==> src/rtl/mem_pkg.sv <==
// Shared definitions for the data-side memory arbiter.
// Holds the controller state encoding, the Memory read-control codes,
// the default data-region size and the address range-check helper.
package mem_pkg;

  typedef enum logic [1:0] {
    ST_IDLE  = 2'd0,
    ST_ISSUE = 2'd1,
    ST_RESP  = 2'd2
  } state_e;

  typedef enum logic [1:0] {
    RD_NONE   = 2'd0,
    RD_SINGLE = 2'd1,
    RD_DUAL   = 2'd2
  } rd_e;

  localparam int unsigned DATA_WORDS_DEFAULT = 32'd2097152;

  // True when a word address lies inside the data region.
  function automatic logic addr_ok(input logic [31:0] addr, input int unsigned words);
    return (addr < words);
  endfunction

endpackage

==> src/rtl/mem_arbiter_rr.sv <==
// rr_arbiter2: two-input round-robin grant with a last-served pointer.
// Ports:
//   clk_i, rst_ni : clock, async active-low reset
//   req_i[1:0]    : request vector (bit 0 = port 0, bit 1 = port 1)
//   upd_i         : pointer update enable (asserted while the access completes)
//   served_i      : port index that was served, loaded into the pointer on upd_i
//   valid_o       : at least one request present
//   idx_o         : winning port index (combinational)
module rr_arbiter2 (
  input  logic       clk_i,
  input  logic       rst_ni,
  input  logic [1:0] req_i,
  input  logic       upd_i,
  input  logic       served_i,
  output logic       valid_o,
  output logic       idx_o
);

  logic last_q;
  logic last_d;

  // Last-served pointer; resets to 1 so port 0 wins the first tie.
  always_ff @(posedge clk_i or negedge rst_ni) begin
    if (!rst_ni) begin
      last_q <= 1'b1;
    end else begin
      last_q <= last_d;
    end
  end

  // Pointer next-state.
  always_comb begin
    last_d = last_q;
    if (upd_i) begin
      last_d = served_i;
    end else begin
      last_d = last_q;
    end
  end

  // Winner selection; on a tie the port not served last wins.
  always_comb begin
    valid_o = |req_i;
    idx_o   = 1'b0;
    case (req_i)
      2'b01:   idx_o = 1'b0;
      2'b10:   idx_o = 1'b1;
      2'b11:   idx_o = ~last_q;
      default: idx_o = 1'b0;
    endcase
  end

endmodule

==> src/rtl/mem_arbiter.sv <==
// mem_arbiter: two-port arbiter/sequencer for the data side of Memory.
// Port 0 = CPU load/store path, port 1 = program/data loader.
// Ports:
//   clk, reset (async active-low)
//   reqN, wrN, dualN, addr1_N, addr2_N, wdataN : request side, N = 0/1
//   gnt0/gnt1   : one-cycle accept pulse (ISSUE cycle)
//   done0/done1 : one-cycle completion pulse (RESP cycle), with err/rdata1/rdata2
//   mem_en, mem_write, mem_read, mem_addr1, mem_addr2, mem_wdata : Memory controls
//   mem_data1, mem_data2 : Memory registered read outputs
// Every access takes IDLE -> ISSUE -> RESP, one cycle each.
module mem_arbiter
  import mem_pkg::*;
#(
  parameter int unsigned DATA_WORDS = DATA_WORDS_DEFAULT
) (
  input  logic        clk,
  input  logic        reset,
  input  logic        req0,
  input  logic        req1,
  input  logic        wr0,
  input  logic        wr1,
  input  logic        dual0,
  input  logic        dual1,
  input  logic [31:0] addr1_0,
  input  logic [31:0] addr2_0,
  input  logic [31:0] addr1_1,
  input  logic [31:0] addr2_1,
  input  logic [31:0] wdata0,
  input  logic [31:0] wdata1,
  output logic        gnt0,
  output logic        gnt1,
  output logic        done0,
  output logic        done1,
  output logic        err,
  output logic [31:0] rdata1,
  output logic [31:0] rdata2,
  output logic        mem_en,
  output logic        mem_write,
  output logic [1:0]  mem_read,
  output logic [31:0] mem_addr1,
  output logic [31:0] mem_addr2,
  output logic [31:0] mem_wdata,
  input  logic [31:0] mem_data1,
  input  logic [31:0] mem_data2
);

  state_e state_q, state_d;
  logic   gnt0_q, gnt0_d, gnt1_q, gnt1_d;
  logic   done0_q, done0_d, done1_q, done1_d;
  logic   err_q, err_d, err_flag_q, err_flag_d;
  logic   win_q, win_d;
  logic   rsel1_q, rsel1_d, rsel2_q, rsel2_d;
  logic   mem_en_q, mem_write_q, mem_write_d;
  rd_e    mem_read_q, mem_read_d;
  logic [31:0] mem_addr1_q, mem_addr1_d, mem_addr2_q, mem_addr2_d;
  logic [31:0] mem_wdata_q, mem_wdata_d;

  logic        arb_valid_s, win_idx_s;
  logic        sel_wr_s, sel_dual_s, sel_err_s;
  logic [31:0] sel_a1_s, sel_a2_s, sel_wd_s;

  rr_arbiter2 u_rr (
    .clk_i    (clk),
    .rst_ni   (reset),
    .req_i    ({req1, req0}),
    .upd_i    (state_q == ST_RESP),
    .served_i (win_q),
    .valid_o  (arb_valid_s),
    .idx_o    (win_idx_s)
  );

  // Operand mux for the current winner and its range check.
  always_comb begin
    if (win_idx_s) begin
      sel_wr_s   = wr1;
      sel_dual_s = dual1;
      sel_a1_s   = addr1_1;
      sel_a2_s   = addr2_1;
      sel_wd_s   = wdata1;
    end else begin
      sel_wr_s   = wr0;
      sel_dual_s = dual0;
      sel_a1_s   = addr1_0;
      sel_a2_s   = addr2_0;
      sel_wd_s   = wdata0;
    end
    // addr2 only matters on a dual read.
    sel_err_s = !addr_ok(sel_a1_s, DATA_WORDS) ||
                (!sel_wr_s && sel_dual_s && !addr_ok(sel_a2_s, DATA_WORDS));
  end

  // FSM state register.
  always_ff @(posedge clk or negedge reset) begin
    if (!reset) begin
      state_q <= ST_IDLE;
    end else begin
      state_q <= state_d;
    end
  end

  // FSM next-state logic; requests are only looked at in IDLE.
  always_comb begin
    state_d = state_q;
    case (state_q)
      ST_IDLE: begin
        if (arb_valid_s) begin
          state_d = ST_ISSUE;
        end else begin
          state_d = ST_IDLE;
        end
      end
      ST_ISSUE: state_d = ST_RESP;
      ST_RESP:  state_d = ST_IDLE;
      default:  state_d = ST_IDLE;
    endcase
  end

  // FSM output logic: next values of the registered outputs, so each
  // pulse lands in the cycle the FSM occupies the matching state.
  always_comb begin
    gnt0_d      = 1'b0;
    gnt1_d      = 1'b0;
    done0_d     = 1'b0;
    done1_d     = 1'b0;
    err_d       = 1'b0;
    rsel1_d     = 1'b0;
    rsel2_d     = 1'b0;
    mem_write_d = 1'b0;
    mem_read_d  = RD_NONE;
    mem_addr1_d = mem_addr1_q;
    mem_addr2_d = mem_addr2_q;
    mem_wdata_d = mem_wdata_q;
    win_d       = win_q;
    err_flag_d  = err_flag_q;
    case (state_q)
      ST_IDLE: begin
        if (arb_valid_s) begin
          win_d       = win_idx_s;
          err_flag_d  = sel_err_s;
          gnt0_d      = ~win_idx_s;
          gnt1_d      = win_idx_s;
          mem_addr1_d = sel_a1_s;
          mem_addr2_d = sel_a2_s;
          mem_wdata_d = sel_wd_s;
          if (sel_err_s) begin
            mem_write_d = 1'b0;
            mem_read_d  = RD_NONE;
          end else if (sel_wr_s) begin
            mem_write_d = 1'b1;
            mem_read_d  = RD_NONE;
          end else if (sel_dual_s) begin
            mem_read_d  = RD_DUAL;
          end else begin
            mem_read_d  = RD_SINGLE;
          end
        end else begin
          win_d = win_q;
        end
      end
      ST_ISSUE: begin
        done0_d = ~win_q;
        done1_d = win_q;
        err_d   = err_flag_q;
        // Errors and writes left mem_read at NONE, so they return zeros.
        rsel1_d = (mem_read_q != RD_NONE);
        rsel2_d = (mem_read_q == RD_DUAL);
      end
      ST_RESP: begin
        err_flag_d = 1'b0;
      end
      default: begin
        err_flag_d = 1'b0;
      end
    endcase
  end

  // Output and operand registers.
  always_ff @(posedge clk or negedge reset) begin
    if (!reset) begin
      gnt0_q      <= 1'b0;
      gnt1_q      <= 1'b0;
      done0_q     <= 1'b0;
      done1_q     <= 1'b0;
      err_q       <= 1'b0;
      err_flag_q  <= 1'b0;
      win_q       <= 1'b0;
      rsel1_q     <= 1'b0;
      rsel2_q     <= 1'b0;
      mem_en_q    <= 1'b0;
      mem_write_q <= 1'b0;
      mem_read_q  <= RD_NONE;
      mem_addr1_q <= 32'd0;
      mem_addr2_q <= 32'd0;
      mem_wdata_q <= 32'd0;
    end else begin
      gnt0_q      <= gnt0_d;
      gnt1_q      <= gnt1_d;
      done0_q     <= done0_d;
      done1_q     <= done1_d;
      err_q       <= err_d;
      err_flag_q  <= err_flag_d;
      win_q       <= win_d;
      rsel1_q     <= rsel1_d;
      rsel2_q     <= rsel2_d;
      mem_en_q    <= 1'b1;
      mem_write_q <= mem_write_d;
      mem_read_q  <= mem_read_d;
      mem_addr1_q <= mem_addr1_d;
      mem_addr2_q <= mem_addr2_d;
      mem_wdata_q <= mem_wdata_d;
    end
  end

  assign gnt0      = gnt0_q;
  assign gnt1      = gnt1_q;
  assign done0     = done0_q;
  assign done1     = done1_q;
  assign err       = err_q;
  assign mem_en    = mem_en_q;
  assign mem_write = mem_write_q;
  assign mem_read  = mem_read_q;
  assign mem_addr1 = mem_addr1_q;
  assign mem_addr2 = mem_addr2_q;
  assign mem_wdata = mem_wdata_q;
  // Memory's outputs are registered and held during RESP (mem_read = 0);
  // they are gated here by registered selects so the data lines up with done.
  assign rdata1    = rsel1_q ? mem_data1 : 32'd0;
  assign rdata2    = rsel2_q ? mem_data2 : 32'd0;

endmodule

==> config.mk <==
export PLATFORM = asap7
export DESIGN_NAME = mem_arbiter
export DESIGN_NICKNAME = d
export VERILOG_FILES = /design/src/rtl/mem_pkg.sv /design/src/rtl/mem_arbiter_rr.sv /design/src/rtl/mem_arbiter.sv
export SDC_FILE = /design/constraint.sdc
export NUM_CORES = 1
export LEC_CHECK = 0
export BUFFER_PORTS_ARGS = -buffer_cell BUFx4_ASAP7_75t_R
export CAP_MARGIN = 40
export CORE_ASPECT_RATIO = 1.75
export CORE_MARGIN = 1
export CORE_UTILIZATION = 42
export CORNER = BC
export CTS_BUF_LIST = BUFx2_ASAP7_75t_R BUFx4_ASAP7_75t_R BUFx8_ASAP7_75t_R
export DETAILED_ROUTE_END_ITERATION = 10
export PLACE_DENSITY = 0.77
export SLEW_MARGIN = 10
export SYNTH_ARGS = -nofsm -noshare
export SYNTH_HDL_FRONTEND = slang
export SYNTH_SLANG_ARGS = --single-unit
==> constraint.sdc <==
# times in ps, capacitances in fF
create_clock -name clk -period 175 [get_ports clk]
set_input_delay 35 -clock clk [delete_from_list [all_inputs] [get_ports clk]]
set_output_delay 35 -clock clk [all_outputs]
set_load 2 [all_outputs]
==> flow_metrics.py, run 1 <==
metrics = {
    "drt": {
        "drt-m2-wl_um": 975,
        "dr.pass1.iters": 3,
        "totalWireLength_mm": 3.43,
        "antenna_left": 0,
        "drtIter0Drc": 162,
        "vias": 9220,
        "drc": 0,
        "m3WireLength_mm": 1.80,
        "m4_length_um": 406,
        "via_per_inst": 6.42,
        "wl_per_cell_um": 2.39,
    },
    "yosys": {
        "synth_top_cell_by_area": "DFFASRHQNx1",
        "seq_area_frac_synth_pct": 46.2,
        "syn_inst": 699,
        "ys_ff_latch": 112,
        "ys_top_cells_by_area": "DFFASRHQNx1, AND2x2, OA21x2",
        "syn_area_per_cell_um2": 0.131,
        "syn_area_um2": 91.8,
        "ys_warn_count": 1,
        "synth_top_area_share_pct": 46.2,
        "synth_cell_type_count": 28,
    },
    "placed_design": {
        "gp_congestion": 0.561,
        "placedCellCount": 1387,
        "hpwl_mm": 2.55,
        "place_ws_ps": -7.96,
        "portBuffers": 432,
    },
    "timing": {
        "fmax_mhz": 5040,
        "setup_slack_ps": -23.6,
        "maxSlewHeadroom_pct": 68.4,
        "holdWs_ps": 10.7,
        "rsz0062_at_grt": "yes",
        "fin_crit_sh_pct": 113,
        "worst_pin_slew_ps": 101,
        "setup_viol": 159,
        "slew_violations": 0,
        "skew_ps": 4.19,
        "finalHoldViolations": 0,
        "finalCriticalPeriod_ps": 199,
    },
    "cts": {
        "cts.sinks": 112,
        "cts_buffers": 9,
        "cts.clk_slew.worst_paths_ps": 24,
        "clockBufferDepth": 2,
        "cts-root-buf": "BUFx4",
        "clk_latency_ps": 51,
        "cts_tree": "built",
        "htreeDepth": 3,
    },
    "floorplanning": {
        "ios": 433,
        "fp.coreArea_um2": 216,
        "num_rows": 72,
        "die_area_um2": 284,
        "die_y_um": 21.6,
        "start_util_pct": 42.5,
        "die_w_um": 13.2,
    },
    "critical_path": {
        "timing.critical_path.to": "rdata1[13]",
        "r2r-start": "u_rr.last_q",
        "start_kind": "flip-flop",
        "path_class": "flip-flop to primary output",
        "worstSetupStartpoint": "rsel1_q",
        "worst-r2r-setup-slack_ps": -21,
        "worst_ep_arrival_time_ps": 164,
        "end_kind": "primary output",
        "cp_max_fo": 8,
        "crit_required_ps": 140,
        "timing.rr.end": "mem_read[1]",
        "reg2reg_depth": 6,
    },
    "pwr": {
        "power_mw": 6.13,
        "power_density_nw_per_um2": 37400,
        "irDropWorstVdd_uv": 14900,
        "p_leak_nw": 111,
    },
    "finish": {
        "syn_to_final_growth_pct": 78.7,
        "diodes": 0,
        "fill_cells": 1031,
        "nets": 1553,
        "layoutNonFillerInstCount": 1437,
        "drive_above_1_share_pct": 61.6,
    },
    "flow_run": {
        "cap_violations": 0,
    },
    "outcome": {
        "violations": "negative setup slack",
        "status": "complete, but fails checks",
    },
    "min_path": {
        "hp-class": "primary input to flip-flop",
    },
    "grt": {
        "overflow": 0,
        "grt_pass1_wl_mm": 4.94,
        "track_usage_pct": 14.1,
        "grt_max_degree": 39,
        "grt_pass1_vias": 8785,
    },
}
## through the flow
| stage | cell area, µm² | util (%) | TNS [ps] |
|---|---|---|---|
| after floorplan | 96.9 | - | -339 |
| final | 164 | 75.9 | -2263 |
| after detailed placement | 147 | 67.8 | -196 |
| after global placement | 147 | 67.8 | -108 |
| after CTS | 159 | 73.7 | -1634 |
| after global routing | 164 | 75.9 | -2886 |
## layout by cell type (no fill, tap or decap), types with 3 or more instances in the layout
| master | count |
|---|---|
| BUFx4 | 377 |
| INVx1 | 115 |
| TIEHIx1 | 113 |
| OA21x2 | 54 |
| DFFASRHQNx1 | 112 |
| AO21x1 | 23 |
| INVx2 | 4 |
| BUFx6f | 111 |
| AND2x4 | 115 |
| OR4x1 | 6 |
| AND3x1 | 7 |
| AO32x1 | 46 |
| AO21x2 | 31 |
| AOI211x1 | 4 |
| AND2x2 | 53 |
| OA211x2 | 3 |
| NOR2x1 | 4 |
| BUFx12f | 10 |
| BUFx3 | 25 |
| OR3x1 | 55 |
| NAND2x1 | 3 |
## cell usage after synthesis
cell type,number
AO32x1,46
NAND2x2,1
OR4x1,6
INVx2,2
BUFx4f,1
AND3x1,7
AND2x2,168
BUFx2,40
TIEHIx1,1
INVx3,1
BUFx3,3
OA21x2,54
NOR2x1,4
OR3x1,55
AOI211x1,4
AOI21x1,2
AND4x1,2
AND3x2,1
AND5x1,1
AO21x2,31
AO21x1,23
NAND2x1,3
INVx1,117
OA211x2,3
DFFASRHQNx1,112
OR5x1,2
OAI21x1,2
BUFx6f,7
## per-layer routing
metal	vias up	share of wire, %	GRT usage, %
M7	-	0	0
M6	0	0	0
M5	2	7.2	5.94
M4	222	12	5.73
M3	847	53	31.6
M2	4801	28	25.5
M1	3348	-	-
## registers in the layout, indices dropped and copies added, names as in the netlist
register,flops
mem_write,1
done0,1
u_rr.last_q,1
mem_read,2
mem_wdata,32
mem_addr1,32
rsel1_q,1
gnt1,1
rsel2_q,1
err_flag_q,1
done1,1
gnt0,1
win_q,1
state_q,2
mem_en,1
err,1
mem_addr2,32
## power breakdown
| group | internal (mW) | leakage [nW] | total [mW] | switching (mW) |
|---|---|---|---|---|
| Clock | 0.191 | 1.25 | 0.513 | 0.322 |
| Combinational | 2.19 | 97.1 | 3.82 | 1.63 |
| Sequential | 1.65 | 13.2 | 1.80 | 0.151 |
| Total | 4.03 | 111 | 6.13 | 2.10 |
## kinds of logic (layout without fill, tap and decap cells)
kind of cell | Yosys count | count (layout) | synth area share (%)
DFF | 112 | 112 | 46.2
and+or+nand+nor | 250 | 251 | 24.1
AOI/OAI and AO/OA | 165 | 165 | 19.1
other | 1 | 113 | 0.0476
buffers and inverters | 171 | 652 | 10.5
## worst min-delay path by stage
stage,from,end,slack (ps),cells past startpoint
after floorplan,reset,u_rr.last_q,9,0
after global placement,mem_read[0],rsel2_q,41,1
after detailed placement,win_q,done0,42,1
after CTS,reset,mem_addr1[3],1,2
after global routing,addr1_1[17],mem_addr1[17],7,3
final,wdata1[30],mem_wdata[30],11,3
## final cells by class
cell class              count  area, µm²  area share, %
repair buffers            517       58.8           35.8
clock inverters             4      0.350          0.213
well taps                 144       4.20           2.56
inverters                 120       5.34           3.25
multi-input cells         416       46.7           28.5
clock buffers              11       1.27          0.773
tie cells                 113       4.94           3.01
flip-flops and latches    112       42.5           25.9
## critical path: stages (launching register included)
cell and delay (ps):
DFFASRHQNx1 45, INVx2 14, BUFx6f 19, AND2x4 18, BUFx6f 12
## repair_timing
item / 4_1_cts / 5_1_grt
setup endpoints to repair: 131 / 164
cloned: 17 / 5
pin swaps: 68 / 116
setup buffers: 10 / 6
gates resized for setup: 247 / 87
hold endpoints to repair: 28 / 3
hold buffers: 1 / 1
No activity file was read; power rests on OpenSTA's default activity.
==> run 2, diff against run 1 <==
- PLACE_DENSITY: 0.77 -> 0.8
==> flow_metrics.py, run 2 (synthesized netlist as in run 1, its figures left out) <==
metrics = {
    "cts": {
        "cts_buffers": 9,
        "clockBufferDepth": 2,
        "cts-root-buf": "BUFx4",
        "clk_latency_ps": 51,
        "htreeDepth": 3,
        "cts.clk_slew.worst_paths_ps": 24,
        "cts.sinks": 112,
        "cts_tree": "built",
    },
    "timing": {
        "finalHoldViolations": 0,
        "fmax_mhz": 5030,
        "rsz0062_at_grt": "yes",
        "setup_slack_ps": -23.6,
        "slew_violations": 0,
        "worst_pin_slew_ps": 125,
        "skew_ps": 3.43,
        "maxSlewHeadroom_pct": 60.9,
        "fin_crit_sh_pct": 113,
        "finalCriticalPeriod_ps": 199,
        "holdWs_ps": 9.89,
        "setup_viol": 161,
    },
    "floorplanning": {
        "start_util_pct": 42.5,
        "die_y_um": 21.6,
        "ios": 433,
        "die_w_um": 13.2,
        "num_rows": 72,
        "die_area_um2": 284,
        "fp.coreArea_um2": 216,
    },
    "pwr": {
        "p_seq_share_pct": 29.4,
        "p_int_mw": 4.02,
        "power_density_nw_per_um2": 38200,
        "p_leak_nw": 104,
        "netSwitchingFraction_pct": 34.2,
        "p_clk_share_pct": 8.2,
        "irDropWorstVdd_uv": 15800,
        "p_sw_mw": 2.09,
        "p_comb_share_pct": 62.4,
    },
    "flow_run": {
        "cap_violations": 0,
    },
    "critical_path": {
        "start_kind": "flip-flop",
        "cpPeakStageDelay_ps": 46,
        "critPathBufInv": 3,
        "crit_required_ps": 140,
        "worst_ep_arrival_time_ps": 164,
        "worst_path_dominant_cell_family": "buffers and inverters",
        "path_cells": "INVx2, BUFx6f, AND2x4, BUFx6f",
        "timing.rr.end": "mem_wdata[21]",
        "cp_common_cell": "BUFx6f",
        "critPathSlowestCell": "DFFASRHQNx1",
        "path_class": "flip-flop to primary output",
        "end_kind": "primary output",
        "reg2reg_depth": 4,
        "cp_max_fo": 8,
        "r2r-start": "state_q[0]",
        "worst-r2r-setup-slack_ps": -16,
    },
    "placed_design": {
        "hpwl_mm": 2.43,
        "placedCellCount": 1372,
        "gp_congestion": 0.561,
        "portBuffers": 432,
    },
    "finish": {
        "drive_above_1_share_pct": 61.4,
        "diodes": 0,
        "final_cell_mix": "BUFx4, INVx1, TIEHIx1, DFFASRHQNx1, AND2x2",
        "nets": 1547,
        "syn_to_final_growth_pct": 74.4,
        "layout_commonest_cell": "BUFx4",
        "layoutNonFillerInstCount": 1432,
    },
    "min_path": {
        "hp-class": "primary input to flip-flop",
        "min_to": "mem_addr1[15]",
        "hold_depth": 3,
        "min_from": "addr1_1[15]",
    },
    "grt": {
        "grt_pass1_vias": 8726,
        "grt_max_degree": 59,
        "track_usage_pct": 13.3,
        "grt_pass1_wl_mm": 4.69,
        "overflow": 0,
    },
    "drt": {
        "dr.pass1.iters": 4,
        "via_per_inst": 6.21,
        "antenna_left": 0,
        "vias": 8899,
        "drc": 0,
        "drtIter0Drc": 178,
        "totalWireLength_mm": 3.21,
        "wl_per_cell_um": 2.24,
    },
    "outcome": {
        "status": "complete, but fails checks",
        "violations": "negative setup slack",
    },
}
==> run 2: cell types whose count changed in the layout (fill, tap and decap cells not counted), sizes merged <==
cell | previous run | this run
CKINVDC | 0 | 1
BUF | 528 | 522
AO21 | 54 | 55
INV | 124 | 123
==> run 2: how the worst max path moves through the flow <==
stage                startpoint          end  cells after the start
global placement           req0  mem_read[1]                      7
finish                  rsel2_q   rdata2[19]                      4
global route            rsel2_q   rdata2[14]                      4
floorplan           u_rr.last_q  mem_read[1]                      6
detailed placement         req0  mem_read[1]                      7
CTS                     rsel2_q   rdata2[19]                      4
==> run 2: tightest hold or removal path: stages <==
cell and delay (ps):
BUFx4 15, AO32x1 13, AO21x1 13
==> run 2: cell type report <==
cell class	instances	area, µm²
timing repair buffer	510	56.8
fill	1045	56.0
multi-input combinational	417	44.7
sequential	112	42.5
inverter	120	5.34
tie	113	4.94
tap	144	4.20
clock buffer	12	1.24
clock inverter	4	0.539
==> run 2: routing by layer <==
metal / up-vias / GRT usage (%) / wire length (µm)
M2: 4594 / 23.6 / 909
M4: 225 / 6.19 / 385
M6: 0 / 0 / 0
M3: 741 / 29.2 / 1670
M7: - / 0 / 0
M5: 0 / 6.12 / 239
M1: 3339 / - / -
==> run 2: repair_timing <==
item / in CTS / in global routing
hold buffers: 1 / 1
resized for setup: 65 / 159
cloned: 16 / 5
pin swaps: 74 / 124
setup buffers: 16 / 9
endpoints found under the hold margin: 30 / 2
setup endpoints to repair: 139 / 163
==> run 2: per-stage QoR <==
step / util, % / area (µm²) / worst slack (ps) / total power, mW / setup TNS (ps)
after floorplan: - / 96.9 / -15.0 / 3.95 / -339
after global placement: 67.1 / 145 / -9.41 / 5.24 / -368
after detailed placement: 67.1 / 145 / -10.8 / 5.27 / -501
after CTS: 70.6 / 153 / -25.3 / 6.00 / -1827
after global routing: 74.1 / 160 / -31.0 / 6.30 / -2963
final: 74.1 / 160 / -23.6 / 6.12 / -2381
==> run 2: power by group through the flow <==
stage | clock [mW] | combinational [mW] | sequential (mW)
floorplan | 0 | 2.14 | 1.81
global placement | 0 | 3.41 | 1.83
detailed placement | 0 | 3.43 | 1.84
CTS | 0.505 | 3.69 | 1.80
global route | 0.533 | 3.95 | 1.82
finish | 0.500 | 3.82 | 1.80
==> run 3, diff against run 2 <==
- clock period: 175 -> 168 ps (I/O delays scaled with it)
==> flow_metrics.py, run 3 (synthesized netlist as in run 1, its figures left out) <==
metrics = {
    "grt": {
        "grt_pass1_wl_mm": 4.84,
        "grt_max_degree": 39,
        "grt_pass1_vias": 8691,
        "track_usage_pct": 13.8,
        "overflow": 0,
    },
    "floorplanning": {
        "die_w_um": 13.2,
        "num_rows": 72,
        "die_y_um": 21.6,
        "ios": 433,
        "fp.coreArea_um2": 216,
        "start_util_pct": 42.5,
        "die_area_um2": 284,
    },
    "timing": {
        "finalCriticalPeriod_ps": 200,
        "slew_violations": 0,
        "worst_pin_slew_ps": 83.5,
        "fmax_mhz": 4990,
        "skew_ps": 4.59,
        "maxSlewHeadroom_pct": 73.9,
        "setup_slack_ps": -32.4,
        "fin_crit_sh_pct": 119,
        "finalHoldViolations": 0,
        "setup_viol": 166,
        "rsz0062_at_grt": "yes",
    },
    "critical_path": {
        "path_class": "flip-flop to flip-flop",
        "end_kind": "flip-flop",
        "crit_required_ps": 205,
        "start_kind": "flip-flop",
        "cp_max_fo": 6,
        "worst_ep_arrival_time_ps": 238,
    },
    "drt": {
        "m3WireLength_mm": 1.75,
        "drtIter0Drc": 187,
        "drt-m2-wl_um": 970,
        "vias": 9032,
        "m4_length_um": 408,
        "totalWireLength_mm": 3.35,
        "drc": 0,
        "via_per_inst": 6.22,
        "dr.pass1.iters": 4,
        "antenna_left": 0,
        "wl_per_cell_um": 2.31,
    },
    "finish": {
        "nets": 1566,
        "layoutNonFillerInstCount": 1451,
        "final_cell_mix": "BUFx4, INVx1, TIEHIx1, DFFASRHQNx1, AND2x2",
        "layout_commonest_cell": "BUFx4",
        "syn_to_final_growth_pct": 77.0,
        "regArea_um2": 42.5,
        "multi_input_area_um2": 44.7,
        "fill_cells": 1075,
        "diodes": 0,
        "drive_above_1_share_pct": 62.0,
    },
    "placed_design": {
        "placedCellCount": 1386,
        "portBuffers": 432,
        "hpwl_mm": 2.48,
        "gp_congestion": 0.577,
    },
    "cts": {
        "cts_buffers": 9,
        "cts.sinks": 112,
        "htreeDepth": 3,
        "cts.clk_slew.worst_paths_ps": 25,
        "clockBufferDepth": 2,
        "cts_tree": "built",
        "cts-root-buf": "BUFx4",
        "clk_latency_ps": 51,
    },
    "pwr": {
        "p_leak_nw": 107,
        "power_mw": 6.50,
        "power_density_nw_per_um2": 40000,
        "irDropWorstVdd_uv": 15900,
    },
    "min_path": {
        "hp-class": "primary input to flip-flop",
    },
    "flow_run": {
        "cap_violations": 0,
    },
    "outcome": {
        "status": "complete, but fails checks",
        "violations": "negative setup slack",
    },
}
==> run 3: critical path: stages (launching register included) <==
cell and delay [ps]:
DFFASRHQNx1 46, BUFx3 17, INVx2 5, AO21x2 25
BUFx6f 20, AO21x1 17, AND4x1 30, AND4x1 23
==> run 3: repair_timing <==
| action | in CTS | in global routing |
|---|---|---|
| gates resized for setup | 133 | 95 |
| setup endpoints to repair | 164 | 167 |
| endpoints found under the hold margin | 21 | 2 |
| pin swaps | 86 | 88 |
| cloned | 25 | 3 |
| hold buffers | 1 | 1 |
| setup buffers | 17 | 9 |
==> run 3: layout make-up <==
class | count | area share (%)
Inverter | 120 | 3.28
Tie cell | 113 | 3.04
Clock buffer | 12 | 0.825
Timing Repair Buffer | 530 | 36.5
Sequential cell | 112 | 26.1
Multi-Input combinational cell | 416 | 27.5
Tap cell | 144 | 2.58
Clock inverter | 4 | 0.197
==> run 3: worst paths after layout <==
kind	start	endpoint	slack [ps]	cells after the start
max in group asynchronous	reset	mem_addr2[14]	92	4
min reg2reg	mem_read[0]	rsel2_q	40	1
max	u_rr.last_q	mem_read[1]	-32	7
max reg2reg	u_rr.last_q	mem_read[1]	-32	7
min in group asynchronous	reset	mem_addr1[25]	11	3
min	addr1_1[13]	mem_addr1[13]	8	3
==> run 3: stage by stage <==
stage	setup slack, ps	cell area, µm²	TNS [ps]	hold slack (ps)	utilization (%)
detailed placement	-14.5	147	-924	41.3	67.8
global route	-35.7	163	-4280	5.39	75.2
floorplan	-22.0	96.9	-923	7.81	-
CTS	-29.3	158	-3407	1.97	73.2
global placement	-13.5	147	-790	41.1	67.8
finish	-32.4	163	-3496	8.15	75.2
==> run 3: metal layers <==
layer	vias to the layer above	GRT usage (%)
M1	3375	-
M2	4721	24.5
M3	717	30.9
M4	217	6.19
M5	2	5.47
M6	0	0
M7	-	0
==> run 3: power breakdown <==
part           switching [mW]  leakage, nW  internal (mW)  total, mW
sequential              0.157         13.2           1.72       1.88
clock                   0.333         1.26          0.204      0.537
combinational            1.73         92.3           2.36       4.09
